`src/rtl/time_set_ctrl.sv`:
```
// time_set_ctrl: two-button hours/minutes editor with synchronized, debounced inputs and an idle timeout.
// Define TSC_AUTOREPEAT_EN to add auto-repeat on a held inc button.

module tsc_debounce #(
    parameter int DB_CYCLES = 20000
) (
    input  logic clk,
    input  logic rst,
    input  logic i_raw,
    output logic o_level
);

    localparam int CW = (DB_CYCLES > 1) ? $clog2(DB_CYCLES) : 1;

    logic          r_sync1;
    logic          r_sync2;
    logic          r_level;
    logic [CW-1:0] r_cnt;

    // The level flips only after DB_CYCLES consecutive samples disagree with it.
    always_ff @(posedge clk) begin
        if (rst) begin
            r_sync1 <= 1'b0;
            r_sync2 <= 1'b0;
            r_level <= 1'b0;
            r_cnt   <= '0;
        end else begin
            r_sync1 <= i_raw;
            r_sync2 <= r_sync1;
            if (r_sync2 == r_level) begin
                r_cnt <= '0;
            end else if (r_cnt == CW'(DB_CYCLES - 1)) begin
                r_level <= r_sync2;
                r_cnt   <= '0;
            end else begin
                r_cnt <= r_cnt + 1'b1;
            end
        end
    end

    assign o_level = r_level;

endmodule

module time_set_ctrl #(
    parameter int DB_CYCLES  = 20000,
    parameter int RPT_DELAY  = 25000000,
    parameter int RPT_PERIOD = 5000000,
    parameter int TIMEOUT_S  = 30
) (
    input  logic       clk,
    input  logic       rst,
    input  logic       tick_1Hz,
    input  logic       btn_mode,
    input  logic       btn_inc,
    input  logic [7:0] cur_hours,
    input  logic [7:0] cur_minutes,
    output logic       load,
    output logic [7:0] load_hours,
    output logic [7:0] load_minutes,
    output logic [1:0] adj_mode,
    output logic       pause,
    output logic       blink
);

    typedef enum logic [1:0] {
        S_RUN   = 2'd0,
        S_SET_H = 2'd1,
        S_SET_M = 2'd2
    } state_t;

    localparam int IW = $clog2(TIMEOUT_S + 1);

    logic          w_mode_lvl;
    logic          w_inc_lvl;
    logic          r_mode_lvl_q;
    logic          r_inc_lvl_q;
    logic          r_mode_press;
    logic          r_inc_press;
    logic          w_mode_evt;
    logic          w_inc_evt;
    logic          w_editing;
    logic          w_timeout;

    state_t        r_state;
    state_t        w_state_nxt;

    logic [7:0]    r_shadow_h;
    logic [7:0]    r_shadow_m;
    logic [7:0]    w_shadow_h_nxt;
    logic [7:0]    w_shadow_m_nxt;
    logic [IW-1:0] r_idle;
    logic [IW-1:0] w_idle_nxt;
    logic          r_load;
    logic          w_load_nxt;
    logic          r_pause;
    logic          w_pause_nxt;
    logic          r_blink;
    logic          w_blink_nxt;
    logic [7:0]    r_load_h;
    logic [7:0]    r_load_m;

    tsc_debounce #(.DB_CYCLES(DB_CYCLES)) u_db_mode (
        .clk     (clk),
        .rst     (rst),
        .i_raw   (btn_mode),
        .o_level (w_mode_lvl)
    );

    tsc_debounce #(.DB_CYCLES(DB_CYCLES)) u_db_inc (
        .clk     (clk),
        .rst     (rst),
        .i_raw   (btn_inc),
        .o_level (w_inc_lvl)
    );

    // Registered rising-edge pulses: the press event lands DB_CYCLES+3 cycles after a clean raw edge.
    always_ff @(posedge clk) begin
        if (rst) begin
            r_mode_lvl_q <= 1'b0;
            r_inc_lvl_q  <= 1'b0;
            r_mode_press <= 1'b0;
            r_inc_press  <= 1'b0;
        end else begin
            r_mode_lvl_q <= w_mode_lvl;
            r_inc_lvl_q  <= w_inc_lvl;
            r_mode_press <= w_mode_lvl & ~r_mode_lvl_q;
            r_inc_press  <= w_inc_lvl & ~r_inc_lvl_q;
        end
    end

`ifdef TSC_AUTOREPEAT_EN
    localparam int RMAX = (RPT_DELAY > RPT_PERIOD) ? RPT_DELAY : RPT_PERIOD;
    localparam int RW   = $clog2(RMAX + 1);

    logic [RW-1:0] r_rpt_cnt;
    logic          r_rpt_phase;
    logic          w_rpt_evt;

    // Phase 0 waits out the initial delay after the press; phase 1 paces the repeats.
    assign w_rpt_evt = w_inc_lvl &&
                       ((!r_rpt_phase && (r_rpt_cnt == RW'(RPT_DELAY))) ||
                        ( r_rpt_phase && (r_rpt_cnt == RW'(RPT_PERIOD))));

    always_ff @(posedge clk) begin
        if (rst || !w_inc_lvl) begin
            r_rpt_cnt   <= '0;
            r_rpt_phase <= 1'b0;
        end else if (r_inc_press) begin
            r_rpt_cnt   <= RW'(1);
            r_rpt_phase <= 1'b0;
        end else if (w_rpt_evt) begin
            r_rpt_cnt   <= RW'(1);
            r_rpt_phase <= 1'b1;
        end else begin
            r_rpt_cnt   <= r_rpt_cnt + 1'b1;
        end
    end

    assign w_inc_evt = r_inc_press | w_rpt_evt;
`else
    assign w_inc_evt = r_inc_press;
`endif

    assign w_mode_evt = r_mode_press;
    assign w_editing  = (r_state == S_SET_H) || (r_state == S_SET_M);
    assign w_timeout  = w_editing && (r_idle >= IW'(TIMEOUT_S));

    always_ff @(posedge clk) begin
        if (rst) begin
            r_state <= S_RUN;
        end else begin
            r_state <= w_state_nxt;
        end
    end

    // A mode press takes priority over the idle timeout, so a commit is never lost.
    always_comb begin
        w_state_nxt = r_state;
        case (r_state)
            S_RUN: begin
                if (w_mode_evt) w_state_nxt = S_SET_H;
            end
            S_SET_H: begin
                if (w_mode_evt)     w_state_nxt = S_SET_M;
                else if (w_timeout) w_state_nxt = S_RUN;
            end
            S_SET_M: begin
                if (w_mode_evt)     w_state_nxt = S_RUN;
                else if (w_timeout) w_state_nxt = S_RUN;
            end
            default: w_state_nxt = S_RUN;
        endcase
    end

    always_comb begin
        w_shadow_h_nxt = r_shadow_h;
        w_shadow_m_nxt = r_shadow_m;
        w_load_nxt     = (r_state == S_SET_M) && w_mode_evt;
        w_pause_nxt    = (w_state_nxt != S_RUN);

        if ((r_state == S_RUN) && w_mode_evt) begin
            w_shadow_h_nxt = cur_hours;
            w_shadow_m_nxt = cur_minutes;
        end else if (!w_mode_evt && w_inc_evt) begin
            if (r_state == S_SET_H)
                w_shadow_h_nxt = (r_shadow_h >= 8'd23) ? 8'd0 : r_shadow_h + 8'd1;
            else if (r_state == S_SET_M)
                w_shadow_m_nxt = (r_shadow_m >= 8'd59) ? 8'd0 : r_shadow_m + 8'd1;
        end

        w_idle_nxt = r_idle;
        if ((w_state_nxt != r_state) || w_mode_evt || w_inc_evt)
            w_idle_nxt = '0;
        else if (tick_1Hz && w_editing)
            w_idle_nxt = r_idle + 1'b1;

        w_blink_nxt = r_blink;
        if (w_state_nxt == S_RUN)
            w_blink_nxt = 1'b0;
        else if (w_state_nxt != r_state)
            w_blink_nxt = 1'b1;
        else if (tick_1Hz)
            w_blink_nxt = ~r_blink;
    end

    always_ff @(posedge clk) begin
        if (rst) begin
            r_shadow_h <= 8'd0;
            r_shadow_m <= 8'd0;
            r_idle     <= '0;
            r_load     <= 1'b0;
            r_pause    <= 1'b0;
            r_blink    <= 1'b0;
            r_load_h   <= 8'd0;
            r_load_m   <= 8'd0;
        end else begin
            r_shadow_h <= w_shadow_h_nxt;
            r_shadow_m <= w_shadow_m_nxt;
            r_idle     <= w_idle_nxt;
            r_load     <= w_load_nxt;
            r_pause    <= w_pause_nxt;
            r_blink    <= w_blink_nxt;
            if (w_load_nxt) begin
                r_load_h <= r_shadow_h;
                r_load_m <= r_shadow_m;
            end
        end
    end

    assign load         = r_load;
    assign load_hours   = r_load_h;
    assign load_minutes = r_load_m;
    assign adj_mode     = r_state;
    assign pause        = r_pause;
    assign blink        = r_blink;

endmodule
```
`config.mk`:
```
export PLATFORM = asap7
export DESIGN_NAME = time_set_ctrl
export DESIGN_NICKNAME = d
export VERILOG_FILES = /design/src/rtl/time_set_ctrl.sv
export SDC_FILE = /design/constraint.sdc
export NUM_CORES = 1
export LEC_CHECK = 0
export BUFFER_PORTS_ARGS = -buffer_cell BUFx4_ASAP7_75t_R
export CAP_MARGIN = 0
export CORE_UTILIZATION = 45
export CORNER = TC
export CTS_CLUSTER_DIAMETER = 10
export CTS_CLUSTER_SIZE = 12
export DETAILED_ROUTE_END_ITERATION = 8
export GPL_TIMING_DRIVEN = 0
export PLACE_DENSITY = 0.63
export SLEW_MARGIN = 10
export SYNTH_ARGS = -nofsm -noshare
export SYNTH_HDL_FRONTEND = slang
export SYNTH_SLANG_ARGS = --single-unit
```
`constraint.sdc`:
```
# times in ps, capacitances in fF
create_clock -name clk -period 360 [get_ports clk]
set_input_delay 54 -clock clk [delete_from_list [all_inputs] [get_ports clk]]
set_output_delay 54 -clock clk [all_outputs]
set_load 0.5 [all_outputs]
```
Word level (Yosys, flattened, before mapping)
Cells that the tools add are included.
Widths: inputs -> output; s select.
- word-level logic and storage cells: 84
- output and inout bits: 21
- input bits: 21
- bits in registers: 82
- add/subtract/negate cells: 5
- bitwise operators: 7
- eq/ne operators: 8
- order comparisons: 3
- reductions and logical operators: 24
- mux-type cells: 16
- operator list (cell ; count):
    $mux 8 ; 9
    $add 15x1->15 const B ; 2
    $eq 15x15->1 const B ; 2
    $add 8x1->8 const B ; 2
    $reduce_bool 2->1 ; 5
    $ge 8x5->1 const B ; 1
    $ge 8x6->1 const B ; 1
    $mux 2 ; 4
    $pmux 2 s3 ; 1
    $reduce_and 2->1 ; 3
    $reduce_or 3->1 ; 2
    $add 5x1->5 const B ; 1
    $ge 5x5->1 const B ; 1
    $logic_and 1x1->1 ; 5
    $not 1->1 ; 5
    $logic_not 2->1 ; 2
    $reduce_or 2->1 ; 2
    $logic_or 1x1->1 ; 3
    $reduce_and 3->1 ; 1
    $and 1x1->1 ; 2
    $eq 1x1->1 ; 2
    $eq 2x1->1 const B ; 1
    $eq 2x2->1 const B ; 1
    $mux 1 ; 2
    other kinds (3) ; 3

Depth between registers and ports, before layout
Gate-level depths: netlist (run 1).
- word-level depth: 10
- gate-level depth with buffers: 6
- mapped depth without buffers: 5

Cells and area by module
A second synthesis (run 1) with hierarchy kept.
- cells, all modules: 416
- area, all modules: 56.818 µm²
- by module, submodules not included (module ; cells each ; instances ; area an instance (µm²) ; seq. area each (µm²)):
    time_set_ctrl ; 260 ; 1 ; 34.336 ; 13.414
    tsc_debounce ; 78 ; 2 ; 11.241 ; 5.249

Worst setup path before layout (run 1)
OpenSTA, ideal clock, no wires.
- kind: register to register
- from: register u_db_mode.r_cnt[0]
- to: register u_db_mode.r_cnt[10]
- setup slack: 67.1 ps
- clock period less this slack: 292.9 ps
- cell stages (with the launch flop): 6
- path buffers: 0
- arrival: 275.5 ps
- setup time: 17.4 ps
- data required time: 342.6 ps
- cells stage by stage: DFFHQNx1 -> OR5x1 -> OR4x1 -> OR3x1 -> XOR2x2 -> AND2x2
- word-level cells in the longest chain between the ends: 2
- elaborated cells on any way between the ends: 3
- classes of those cells: add/sub (1); eq/ne (1); reduce/logical (1)
- ends and longest elaborated chain (element ; line ; RTL):
    from (decl) ; 18 ; logic [CW-1:0] r_cnt;
    from (signal assigned) ; 36 ; r_cnt <= r_cnt + 1'b1;
    branches (longest 2 deep; another with $add 15x1->15) ; - ;
Parallel ways; which one is timed is not known.
A chain may end at the register's enable or synchronous reset.

Worst setup path in the final report (run 1)
- from: register u_db_mode.r_cnt[1]
- to: register u_db_mode.r_cnt[10]
The elaborated chain is that of the path after synthesis.

==> flow_metrics.py, run 1 <==
metrics = {
    "yosys": {
        "synth_seq_cells": 82,
        "seq_area_frac_synth_pct": 46.24,
        "yosys_warnings": 1,
        "syn_nets": 406,
        "ys.flop_type": "DFFHQNx1",
        "synth_cell_types": 31,
        "synthArstFlopShare_pct": 0,
        "syn_area_um2": 51.72,
        "avgSynthCellArea_um2": 0.1343,
        "synth_cells": 385,
    },
    "critical_path": {
        "start_kind": "register",
        "rrSetupSlack_ps": 54,
        "crit_type": "reg2reg",
        "cp.required_ps": 413,
        "cp_max_fo": 6,
        "critPathArrivalTime_ps": 359,
        "crit_path_end_kind": "register",
        "r2r-start": "u_db_mode.r_cnt[1]$_SDFF_PP0_",
        "critPathLaunch": "u_db_mode.r_cnt[1]$_SDFF_PP0_",
    },
    "timing": {
        "final-setup-viol-count": 0,
        "skew_ps": 4.293,
        "fin_crit_ps": 305.5,
        "rsz0062_at_grt": "false",
        "finalCritPeriodShare_pct": 84.87,
        "tightest_slew_ps": 60.40,
        "relSlewSlack_pct": 81.12,
        "slew_violations": 0,
        "finalHoldViolCount": 0,
        "fin_setup_tns_ps": 0,
        "fmax_ghz": 3.273,
    },
    "global_route": {
        "overflow": 0,
        "grt_max_degree": 15,
        "first_global_vias": 3322,
        "grt_pass1_wl_um": 1473,
        "grt_usage_pct": 6.969,
    },
    "floorplan": {
        "die_x_um": 12.72,
        "start_util_pct": 45.93,
        "ios": 42,
        "dieArea_um2": 161.8,
        "core-area_um2": 112.6,
        "die_h_um": 12.72,
        "core.rowCount": 39,
    },
    "place": {
        "place.gp.congestion": 0.5076,
        "dp_hpwl_um": 648.2,
        "portBuffers": 40,
    },
    "routing": {
        "detail-route-antenna-nets": 0,
        "wl_per_cell_um": 1.682,
        "drc": 0,
        "first_iter_violations": 70,
        "vias": 3381,
        "firstDrtPassIters": 4,
        "post_drt_via_cell_ratio": 6.514,
        "finalWirelength_um": 873,
    },
    "clock_network": {
        "cts_root_buf": "BUFx4",
        "clk_latency_ps": 65,
        "post-cts-setup-buffer-count": 0,
        "htreeDepth": 3,
        "clockBufferDepth": 2,
        "clkSlewWorstSetupHoldPaths_ps": 27,
        "cts_tree": "done",
        "cts_made_buffers": 9,
        "cts_hold_buf": 0,
        "clock_sinks": 82,
        "post_cts_resized": 0,
    },
    "layout": {
        "num_antenna_cells": 0,
        "drive_above_1_share_pct": 36.96,
        "synthToLayoutAreaGrowth_pct": 17.56,
        "nNetsFinal": 457,
        "multi_input_area_um2": 24.58,
        "fin_util_pct": 54.00,
        "seq_area_um2": 23.91,
        "fillers": 599,
    },
    "pwr": {
        "ir_worst_vdd_mv": 5.271,
        "powerDensity_mw_per_mm2": 8654,
        "leakage_nw": 61.96,
    },
    "status": {
        "status": "completed",
    },
    "hold_path": {
        "hold_start": "rst",
        "hold_class": "in2reg",
    },
    "job": {
        "drv_cap": 0,
    },
}
[metrics by stage]
stage	instances	worst slack (ps)	instance area [µm²]	hold slack, ps	power (mW)
floorplan	385	67.11	51.72	48.64	0.2867
global placement	503	53.73	58.07	49.20	0.2937
detailed placement	503	53.98	58.07	49.19	0.2937
CTS	519	54.32	60.80	7.904	0.5301
global route	519	44.88	60.80	7.100	0.5385
finish	519	54.48	60.80	10.13	0.5261
[Yosys cell counts, types with 11 or more instances]
library cell	count	area, µm²
NAND2x1	37	3.237
OA21x2	11	1.123
AO32x1	12	1.400
INVx1	44	1.925
AND2x2	27	2.362
BUFx2	17	1.239
OAI21x1	12	1.400
AND3x1	37	3.237
XOR2x2	11	1.764
DFFHQNx1	82	23.91
OR3x1	18	1.575
OA211x2	21	2.449
[final timing paths]
| kind | end | cells after the start |
|---|---|---|
| worst max-delay path | u_db_mode.r_cnt[10]$_SDFF_PP0_ | 5 |
| worst min-delay path | u_db_inc.r_sync2$_SDFF_PP0_ | 2 |
| worst max register to register | u_db_mode.r_cnt[10]$_SDFF_PP0_ | 5 |
| worst min register to register | u_db_inc.r_sync2$_SDFF_PP0_ | 1 |
[worst max-delay path, stage by stage (launching register included)]
cell and delay (ps):
DFFHQNx1 67, OR5x1 66, OR4x1 60, OR3x1 44
XOR2x2 38, AND2x2 19
[cell usage in the layout, fill, tap and decap left out, types with 2 or more instances in the layout]
| cell type | synthesis | routed |
|---|---|---|
| AND5x1 | 2 | 2 |
| OR2x2 | 9 | 9 |
| OR5x1 | 4 | 4 |
| AO21x1 | 5 | 5 |
| BUFx2 | 17 | 17 |
| XOR2x2 | 11 | 11 |
| OR3x1 | 18 | 18 |
| BUFx24 | 0 | 3 |
| INVx1 | 44 | 44 |
| NAND2x1 | 37 | 37 |
| OR4x1 | 6 | 6 |
| AND4x1 | 6 | 6 |
| OA21x2 | 11 | 11 |
| DFFHQNx1 | 82 | 82 |
| NOR2x1 | 9 | 9 |
| OA211x2 | 21 | 21 |
| OAI21x1 | 12 | 12 |
| AND3x1 | 37 | 37 |
| AO32x1 | 12 | 12 |
| XNOR2x2 | 4 | 4 |
| AND2x2 | 27 | 27 |
| BUFx4 | 0 | 49 |
[registers in the layout, summed over array words and instances, names as in the netlist, 2 cells and up]
| signal | flops |
|---|---|
| load_minutes | 8 |
| u_db_inc.r_cnt | 15 |
| r_shadow_h | 8 |
| r_idle | 5 |
| load_hours | 8 |
| adj_mode | 2 |
| u_db_mode.r_cnt | 15 |
| r_shadow_m | 8 |
[kinds of logic after synthesis]
kind of cell,count (synthesis),synth area share [%]
and+or+nand+nor,157,27.29
DFF,82,46.24
AOI/OAI and AO/OA,67,15.00
buffers and inverters,62,6.231
xor gates and xnor gates,16,4.990
adders and majority gates,1,0.2537
[final cells by class]
| class | count | share of cell area [%] |
|---|---|---|
| plain buffers | 17 | 2.038 |
| clock buffers | 14 | 4.197 |
| clock inverters | 2 | 0.2878 |
| inverters | 45 | 3.261 |
| multi-input cells | 241 | 40.43 |
| flip-flops and latches | 82 | 39.33 |
| well taps | 78 | 3.741 |
| repair buffers | 40 | 6.715 |
[power by group]
| part | switching (mW) | leakage [nW] | internal, mW |
|---|---|---|---|
| clock | 0.0974 | 3.87 | 0.147 |
| sequential | 0.000630 | 18.0 | 0.268 |
| combinational | 0.00527 | 40.1 | 0.00747 |
[per-layer routing]
metal | track usage, % | up-vias | routed length (µm)
M1 | - | 1416 | -
M2 | 15.73 | 1799 | 374
M3 | 12.97 | 133 | 405
M4 | 3.418 | 33 | 61
M5 | 2.320 | 0 | 30
M6 | 0 | 0 | 0
M7 | 0 | - | 0
Power figures use the tool's default switching activity.
==> inputs of run 2 (changes only) <==
--- a/config.mk
+++ b/config.mk
@@ -5,6 +5,7 @@
 export SDC_FILE = /design/constraint.sdc
 export NUM_CORES = 1
 export LEC_CHECK = 0
+export ABC_AREA = 1
 export BUFFER_PORTS_ARGS = -buffer_cell BUFx4_ASAP7_75t_R
 export CAP_MARGIN = 0
 export CORE_UTILIZATION = 45
==> constraint.sdc (replaced) <==
# times in ps, capacitances in fF
create_clock -name clk -period 285 [get_ports clk]
set_input_delay 42.75 -clock clk [delete_from_list [all_inputs] [get_ports clk]]
set_output_delay 42.75 -clock clk [all_outputs]
set_load 0.5 [all_outputs]
==> run 2 against run 1 <==
Maximum frequency is 16% higher. Setup slack worse by 33 ps. Via count is 6.5% higher. Cell count is 16% higher. Area after synthesis is 18% higher. Flip-flop and latch count stayed put. Register-to-register slack worse by 33 ps. Sequential power is 26% higher. Clock skew is 0.37 ps higher. Die area is 15% higher.
==> flow_metrics.py, run 2 <==
metrics = {
    "status": {
        "status": "completed",
    },
    "job": {
        "drv_cap": 0,
    },
    "clock_network": {
        "post-cts-setup-buffer-count": 0,
        "cts_made_buffers": 9,
        "clk_latency_ps": 65,
        "htreeDepth": 3,
        "clkSlewWorstSetupHoldPaths_ps": 26,
        "cts_tree": "done",
        "cts_root_buf": "BUFx4",
        "clockBufferDepth": 2,
        "clock_sinks": 82,
    },
    "routing": {
        "wl_m3_um": 442,
        "finalWirelength_um": 922,
        "post_drt_via_cell_ratio": 5.980,
        "drc": 0,
        "detail-route-antenna-nets": 0,
        "wl_per_cell_um": 1.532,
        "firstDrtPassIters": 3,
        "m4WireLength_um": 54,
        "first_iter_violations": 47,
        "vias": 3600,
        "wl_m2_um": 386,
    },
    "yosys": {
        "post-synth-top-count-cell": "DFFHQNx1",
        "synth.area.top_cells": "DFFHQNx1 39%, AOI21x1 6.5%, NOR2x1 6.4%",
        "yosys_warnings": 1,
        "synth_top_area_share_pct": 39.09,
        "ys.flop_type": "DFFHQNx1",
        "avgSynthCellArea_um2": 0.1333,
        "synth_cells": 459,
        "yosys.area.top_type": "DFFHQNx1",
        "synth_cell_types": 32,
        "synthArstFlopShare_pct": 0,
        "syn_nets": 480,
        "ys_top_cells_by_count": "82 x DFFHQNx1, 62 x INVx1, 45 x NOR2x1",
        "synth_seq_cells": 82,
        "seq_area_frac_synth_pct": 39.09,
        "syn_area_um2": 61.16,
    },
    "layout": {
        "reg_top3": "u_db_inc.r_cnt: 15 flops, u_db_mode.r_cnt: 15 flops",
        "final_cells": 602,
        "layout_common_cells": "82 x DFFHQNx1, 62 x INVx1, 49 x BUFx4, 45 x NOR2x1, 38 x NAND2x1",
        "final_cell_area_um2": 70.01,
        "fin_util_pct": 53.18,
        "layout_commonest_cell": "DFFHQNx1",
        "synthToLayoutAreaGrowth_pct": 14.47,
        "drive_above_1_share_pct": 34.36,
        "num_antenna_cells": 0,
        "nNetsFinal": 534,
    },
    "critical_path": {
        "critPathArrivalTime_ps": 316,
        "crit_path_end_kind": "register",
        "start_kind": "register",
        "cp_max_fo": 10,
        "cp.required_ps": 337,
        "crit_type": "reg2reg",
    },
    "timing": {
        "finalCritPeriodShare_pct": 92.50,
        "hold_ws_ps": 6.722,
        "tightest_slew_ps": 74.39,
        "relSlewSlack_pct": 76.75,
        "final-setup-viol-count": 0,
        "rsz0062_at_grt": "false",
        "finalHoldViolCount": 0,
        "fin_crit_ps": 263.6,
        "skew_ps": 4.665,
        "fmax_ghz": 3.793,
        "slew_violations": 0,
        "fin_setup_tns_ps": 0,
        "setup_slack_ps": 21.39,
    },
    "floorplan": {
        "dieArea_um2": 186.5,
        "die_h_um": 13.66,
        "start_util_pct": 46.46,
        "ios": 42,
        "core-area_um2": 131.7,
        "core.rowCount": 42,
        "die_x_um": 13.66,
    },
    "pwr": {
        "p_total_mw": 0.6118,
        "powerDensity_mw_per_mm2": 8739,
        "sequentialPowerShare_pct": 55.5,
        "p_int_mw": 0.4834,
        "comb_power_share_pct": 3.4,
        "ir_worst_vdd_mv": 2.947,
        "leakage_nw": 69.07,
        "clkPwrFrac_pct": 41.0,
        "netSwitchingPower_mw": 0.1284,
        "swShare_pct": 20.98,
    },
    "place": {
        "dp.cells": 583,
        "portBuffers": 40,
        "place.gp.congestion": 0.5236,
        "dp_slack_ps": 22.78,
        "dp_hpwl_um": 708,
        "placed_area_um2": 67.69,
    },
    "global_route": {
        "grt_usage_pct": 6.646,
        "overflow": 0,
        "first_global_vias": 3581,
        "grt_pass1_wl_um": 1554,
        "grt_max_degree": 14,
    },
    "hold_path": {
        "hold_class": "in2reg",
    },
}
==> run 2: cell count changes in the layout (fill, tap and decap cells not counted), sizes merged, moves of 8 or more <==
cell / previous run / this run
NAND2: 37 / 45
NAND3: 0 / 13
AND2: 27 / 17
OR2: 9 / 0
AOI21: 1 / 34
INV: 47 / 75
OA211: 21 / 1
AND3: 38 / 30
OA21: 11 / 33
OR3: 19 / 8
AO32: 12 / 0
NOR2: 9 / 53
AO21: 5 / 14
==> run 2: cell families after synthesis <==
logic type,Yosys count,synth area share [%]
buffers and inverters,84,7.557
flip-flops,82,39.09
XOR/XNOR,22,5.769
AO/OA/AOI/OAI,92,16.19
AND/OR/NAND/NOR,179,31.39
==> run 2: worst paths after layout <==
| path | startpoint | to | slack (ps) | cells after the start |
|---|---|---|---|---|
| setup reg to reg | adj_mode[1]$_SDFF_PP0_ | load_hours[5]$_SDFFE_PP0P_ | 21 | 6 |
| hold reg to reg | u_db_mode.r_sync1$_SDFF_PP0_ | u_db_mode.r_sync2$_SDFF_PP0_ | 49 | 1 |
| hold / removal | cur_hours[5] | r_shadow_h[5]$_SDFFE_PP0P_ | 7 | 3 |
| setup / recovery | adj_mode[1]$_SDFF_PP0_ | load_hours[5]$_SDFFE_PP0P_ | 21 | 6 |
==> run 2: timing repair <==
item                                   4_1_cts  5_1_grt
hold buffers                                 2        1
endpoints found under the hold margin        3        1
resized for setup                            0        0
==> run 2: area by class of cell <==
type	count	area, µm²
Fill cell	698	61.64
Multi-Input combinational cell	293	32.63
Sequential cell	82	23.91
Timing Repair Buffer	43	4.301
Inverter	73	3.514
Tap cell	84	2.449
Clock buffer	14	1.954
Buffer	11	1.108
Clock inverter	2	0.1458
==> run 2: layer usage <==
| metal | vias up | global-route usage [%] | part of all wire [%] |
|---|---|---|---|
| M1 | 1568 | - | - |
| M2 | 1903 | 14.17 | 42 |
| M3 | 94 | 13.15 | 48 |
| M4 | 35 | 2.024 | 5.9 |
| M5 | 0 | 3.229 | 4.1 |
| M6 | 0 | 0 | 0 |
| M7 | - | 0 | 0 |
==> run 2: worst max-delay path, stage by stage (launching register included) <==
cell      delay (ps)
DFFHQNx1          72
INVx4             16
NAND2x1           22
NOR2x1            41
INVx2             31
BUFx3             35
OA21x2            28
==> run 2: power groups by stage <==
stage	Combinational [mW]	Sequential, mW	Clock (mW)
2_1_floorplan	0.0114	0.355	0
3_3_place_gp	0.0207	0.355	0
3_5_place_dp	0.0206	0.355	0
4_1_cts	0.0211	0.340	0.256
5_1_grt	0.0220	0.340	0.268
6_report	0.0210	0.340	0.251
==> inputs of run 3 (changes only) <==
--- a/config.mk
+++ b/config.mk
@@ -7,7 +7,7 @@
 export LEC_CHECK = 0
 export ABC_AREA = 1
 export BUFFER_PORTS_ARGS = -buffer_cell BUFx4_ASAP7_75t_R
-export CAP_MARGIN = 0
+export CAP_MARGIN = 20
 export CORE_UTILIZATION = 45
 export CORNER = TC
 export CTS_CLUSTER_DIAMETER = 10
==> constraint.sdc (replaced) <==
# times in ps, capacitances in fF
create_clock -name clk -period 285 [get_ports clk]
set_input_delay 57 -clock clk [delete_from_list [all_inputs] [get_ports clk]]
set_output_delay 57 -clock clk [all_outputs]
set_load 0.5 [all_outputs]
==> run 3 against run 2 <==
Worst hold slack better by 1.1 ps. Critical path type unchanged. Clock-buffer cell count unchanged. Maximum frequency down 0.63%. First-iteration DRC count up 13%. Sequential share of layout area up 0.11 points. Setup slack worse by 1.7 ps. Clock power about the same. Combinational power down 3%. Non-clock buffer count down 3. Sequential power about the same. Highest routed layer unchanged.
==> flow_metrics.py, run 3 (synthesis results as in run 2) <==
metrics = {
    "critical_path": {
        "critPathArrivalTime_ps": 318,
        "path_cells": "INVx4 > NAND2x1 > NOR2x1 > INVx2 > BUFx3 > OA21x2",
        "cpPeakStageDelay_ps": 72,
        "crit_slowest_cell": "DFFHQNx1",
        "crit_path_end_kind": "register",
        "start_kind": "register",
        "crit_type": "reg2reg",
        "cp.required_ps": 337,
        "cp_max_fo": 10,
    },
    "clock_network": {
        "htreeDepth": 3,
        "cts_made_buffers": 9,
        "cts_root_buf": "BUFx4",
        "cts_hold_buf": 0,
        "clockBufferDepth": 2,
        "clkSlewWorstSetupHoldPaths_ps": 26,
        "clk_latency_ps": 65,
        "post-cts-setup-buffer-count": 0,
        "clock_sinks": 82,
        "cts_tree": "done",
        "post_cts_resized": 0,
    },
    "layout": {
        "synthToLayoutAreaGrowth_pct": 14.11,
        "layout_commonest_cell": "DFFHQNx1",
        "drive_above_1_share_pct": 33.98,
        "num_antenna_cells": 0,
        "reg_top3": "u_db_inc.r_cnt: 15 flops, u_db_mode.r_cnt: 15 flops",
        "layout_common_cells": "82 x DFFHQNx1, 62 x INVx1, 49 x BUFx4, 45 x NOR2x1, 38 x NAND2x1",
        "fin_util_pct": 53.01,
        "fillers": 699,
        "nNetsFinal": 531,
    },
    "pwr": {
        "sequentialPowerShare_pct": 55.5,
        "ir_worst_vdd_mv": 2.947,
        "netSwitchingPower_mw": 0.1289,
        "powerDensity_mw_per_mm2": 8767,
        "leakage_nw": 68.87,
        "swShare_pct": 21.07,
        "comb_power_share_pct": 3.3,
        "p_int_mw": 0.4829,
        "clkPwrFrac_pct": 41.2,
    },
    "place": {
        "dp_slack_ps": 22.78,
        "dp_hpwl_um": 708,
        "place.gp.congestion": 0.5236,
        "portBuffers": 40,
    },
    "routing": {
        "drc": 0,
        "vias": 3594,
        "post_drt_via_cell_ratio": 6.000,
        "wl_per_cell_um": 1.541,
        "wl_m3_um": 440,
        "first_iter_violations": 53,
        "finalWirelength_um": 923,
        "wl_m2_um": 390,
        "detail-route-antenna-nets": 0,
        "m4WireLength_um": 51,
        "firstDrtPassIters": 2,
    },
    "global_route": {
        "first_global_vias": 3568,
        "grt_pass1_wl_um": 1552,
        "grt_usage_pct": 6.646,
        "overflow": 0,
        "grt_max_degree": 14,
    },
    "timing": {
        "rsz0062_at_grt": "false",
        "setup_slack_ps": 19.73,
        "skew_ps": 4.929,
        "relSlewSlack_pct": 76.22,
        "fin_setup_tns_ps": 0,
        "slew_violations": 0,
        "finalCritPeriodShare_pct": 93.08,
        "finalHoldViolCount": 0,
        "tightest_slew_ps": 76.11,
        "final-setup-viol-count": 0,
        "fin_crit_ps": 265.3,
        "fmax_ghz": 3.770,
    },
    "status": {
        "status": "completed",
    },
    "hold_path": {
        "hold_class": "in2reg",
    },
    "job": {
        "drv_cap": 0,
    },
    "floorplan": {
        "die_h_um": 13.66,
        "core-area_um2": 131.7,
        "core.rowCount": 42,
        "start_util_pct": 46.46,
        "dieArea_um2": 186.5,
        "ios": 42,
        "die_x_um": 13.66,
    },
}
[run 3: cell types whose count changed in the layout (fill, tap and decap cells not counted), sizes merged]
cell  before  now
BUF       68   65
[run 3: worst max-delay path, delay by kind of cell, from the launching register on]
family / cells / cell delay (ps)
buf+inv: 3 / 83
flops: 1 / 72
compound gates: 1 / 28
simple gates: 2 / 63
[run 3: cell type report]
class                   count  area (µm²)  share of cell area (%)
clock inverters             2      0.1458                  0.2089
clock buffers              14       1.954                   2.799
inverters                  73       3.514                   5.034
well taps                  84       2.449                   3.510
repair buffers             40       4.082                   5.849
flip-flops and latches     82       23.91                   34.26
multi-input cells         293       32.63                   46.75
plain buffers              11       1.108                   1.588
[run 3: power by group through the flow]
stage                     clock, mW  sequential, mW  combinational (mW)
after floorplan                   0           0.355              0.0114
after global placement            0           0.355              0.0207
after detailed placement          0           0.355              0.0206
after CTS                     0.256           0.340              0.0206
after global routing          0.269           0.340              0.0213
final                         0.252           0.340              0.0203
[run 3: path summary, 6_finish.rpt]
kind	start	endpoint	slack, ps	cells after the start
setup / recovery	adj_mode[1]$_SDFF_PP0_	load_hours[5]$_SDFFE_PP0P_	20	6
hold / removal	rst	r_mode_lvl_q$_SDFF_PP0_	8	2
setup reg to reg	adj_mode[1]$_SDFF_PP0_	load_hours[5]$_SDFFE_PP0P_	20	6
hold reg to reg	u_db_inc.r_sync1$_SDFF_PP0_	u_db_inc.r_sync2$_SDFF_PP0_	49	1
[run 3: stage by stage]
| stage | cells | power (mW) | hold WS, ps | instance area, µm² |
|---|---|---|---|---|
| after CTS | 599 | 0.6167 | 6.453 | 69.79 |
| after global routing | 599 | 0.6295 | 4.365 | 69.79 |
| after floorplan | 459 | 0.3659 | 48.86 | 61.16 |
| after global placement | 583 | 0.3752 | 49.30 | 67.69 |
| after detailed placement | 583 | 0.3752 | 49.49 | 67.69 |
| final | 599 | 0.6119 | 7.853 | 69.79 |
[run 3: routing by layer]
metal | global-route usage, % | part of all wire (%) | vias up
M7 | 0 | 0 | -
M6 | 0 | 0 | 0
M5 | 3.274 | 4.3 | 0
M4 | 2.067 | 5.5 | 34
M3 | 13.10 | 48 | 95
M2 | 14.15 | 42 | 1903
M1 | - | - | 1562
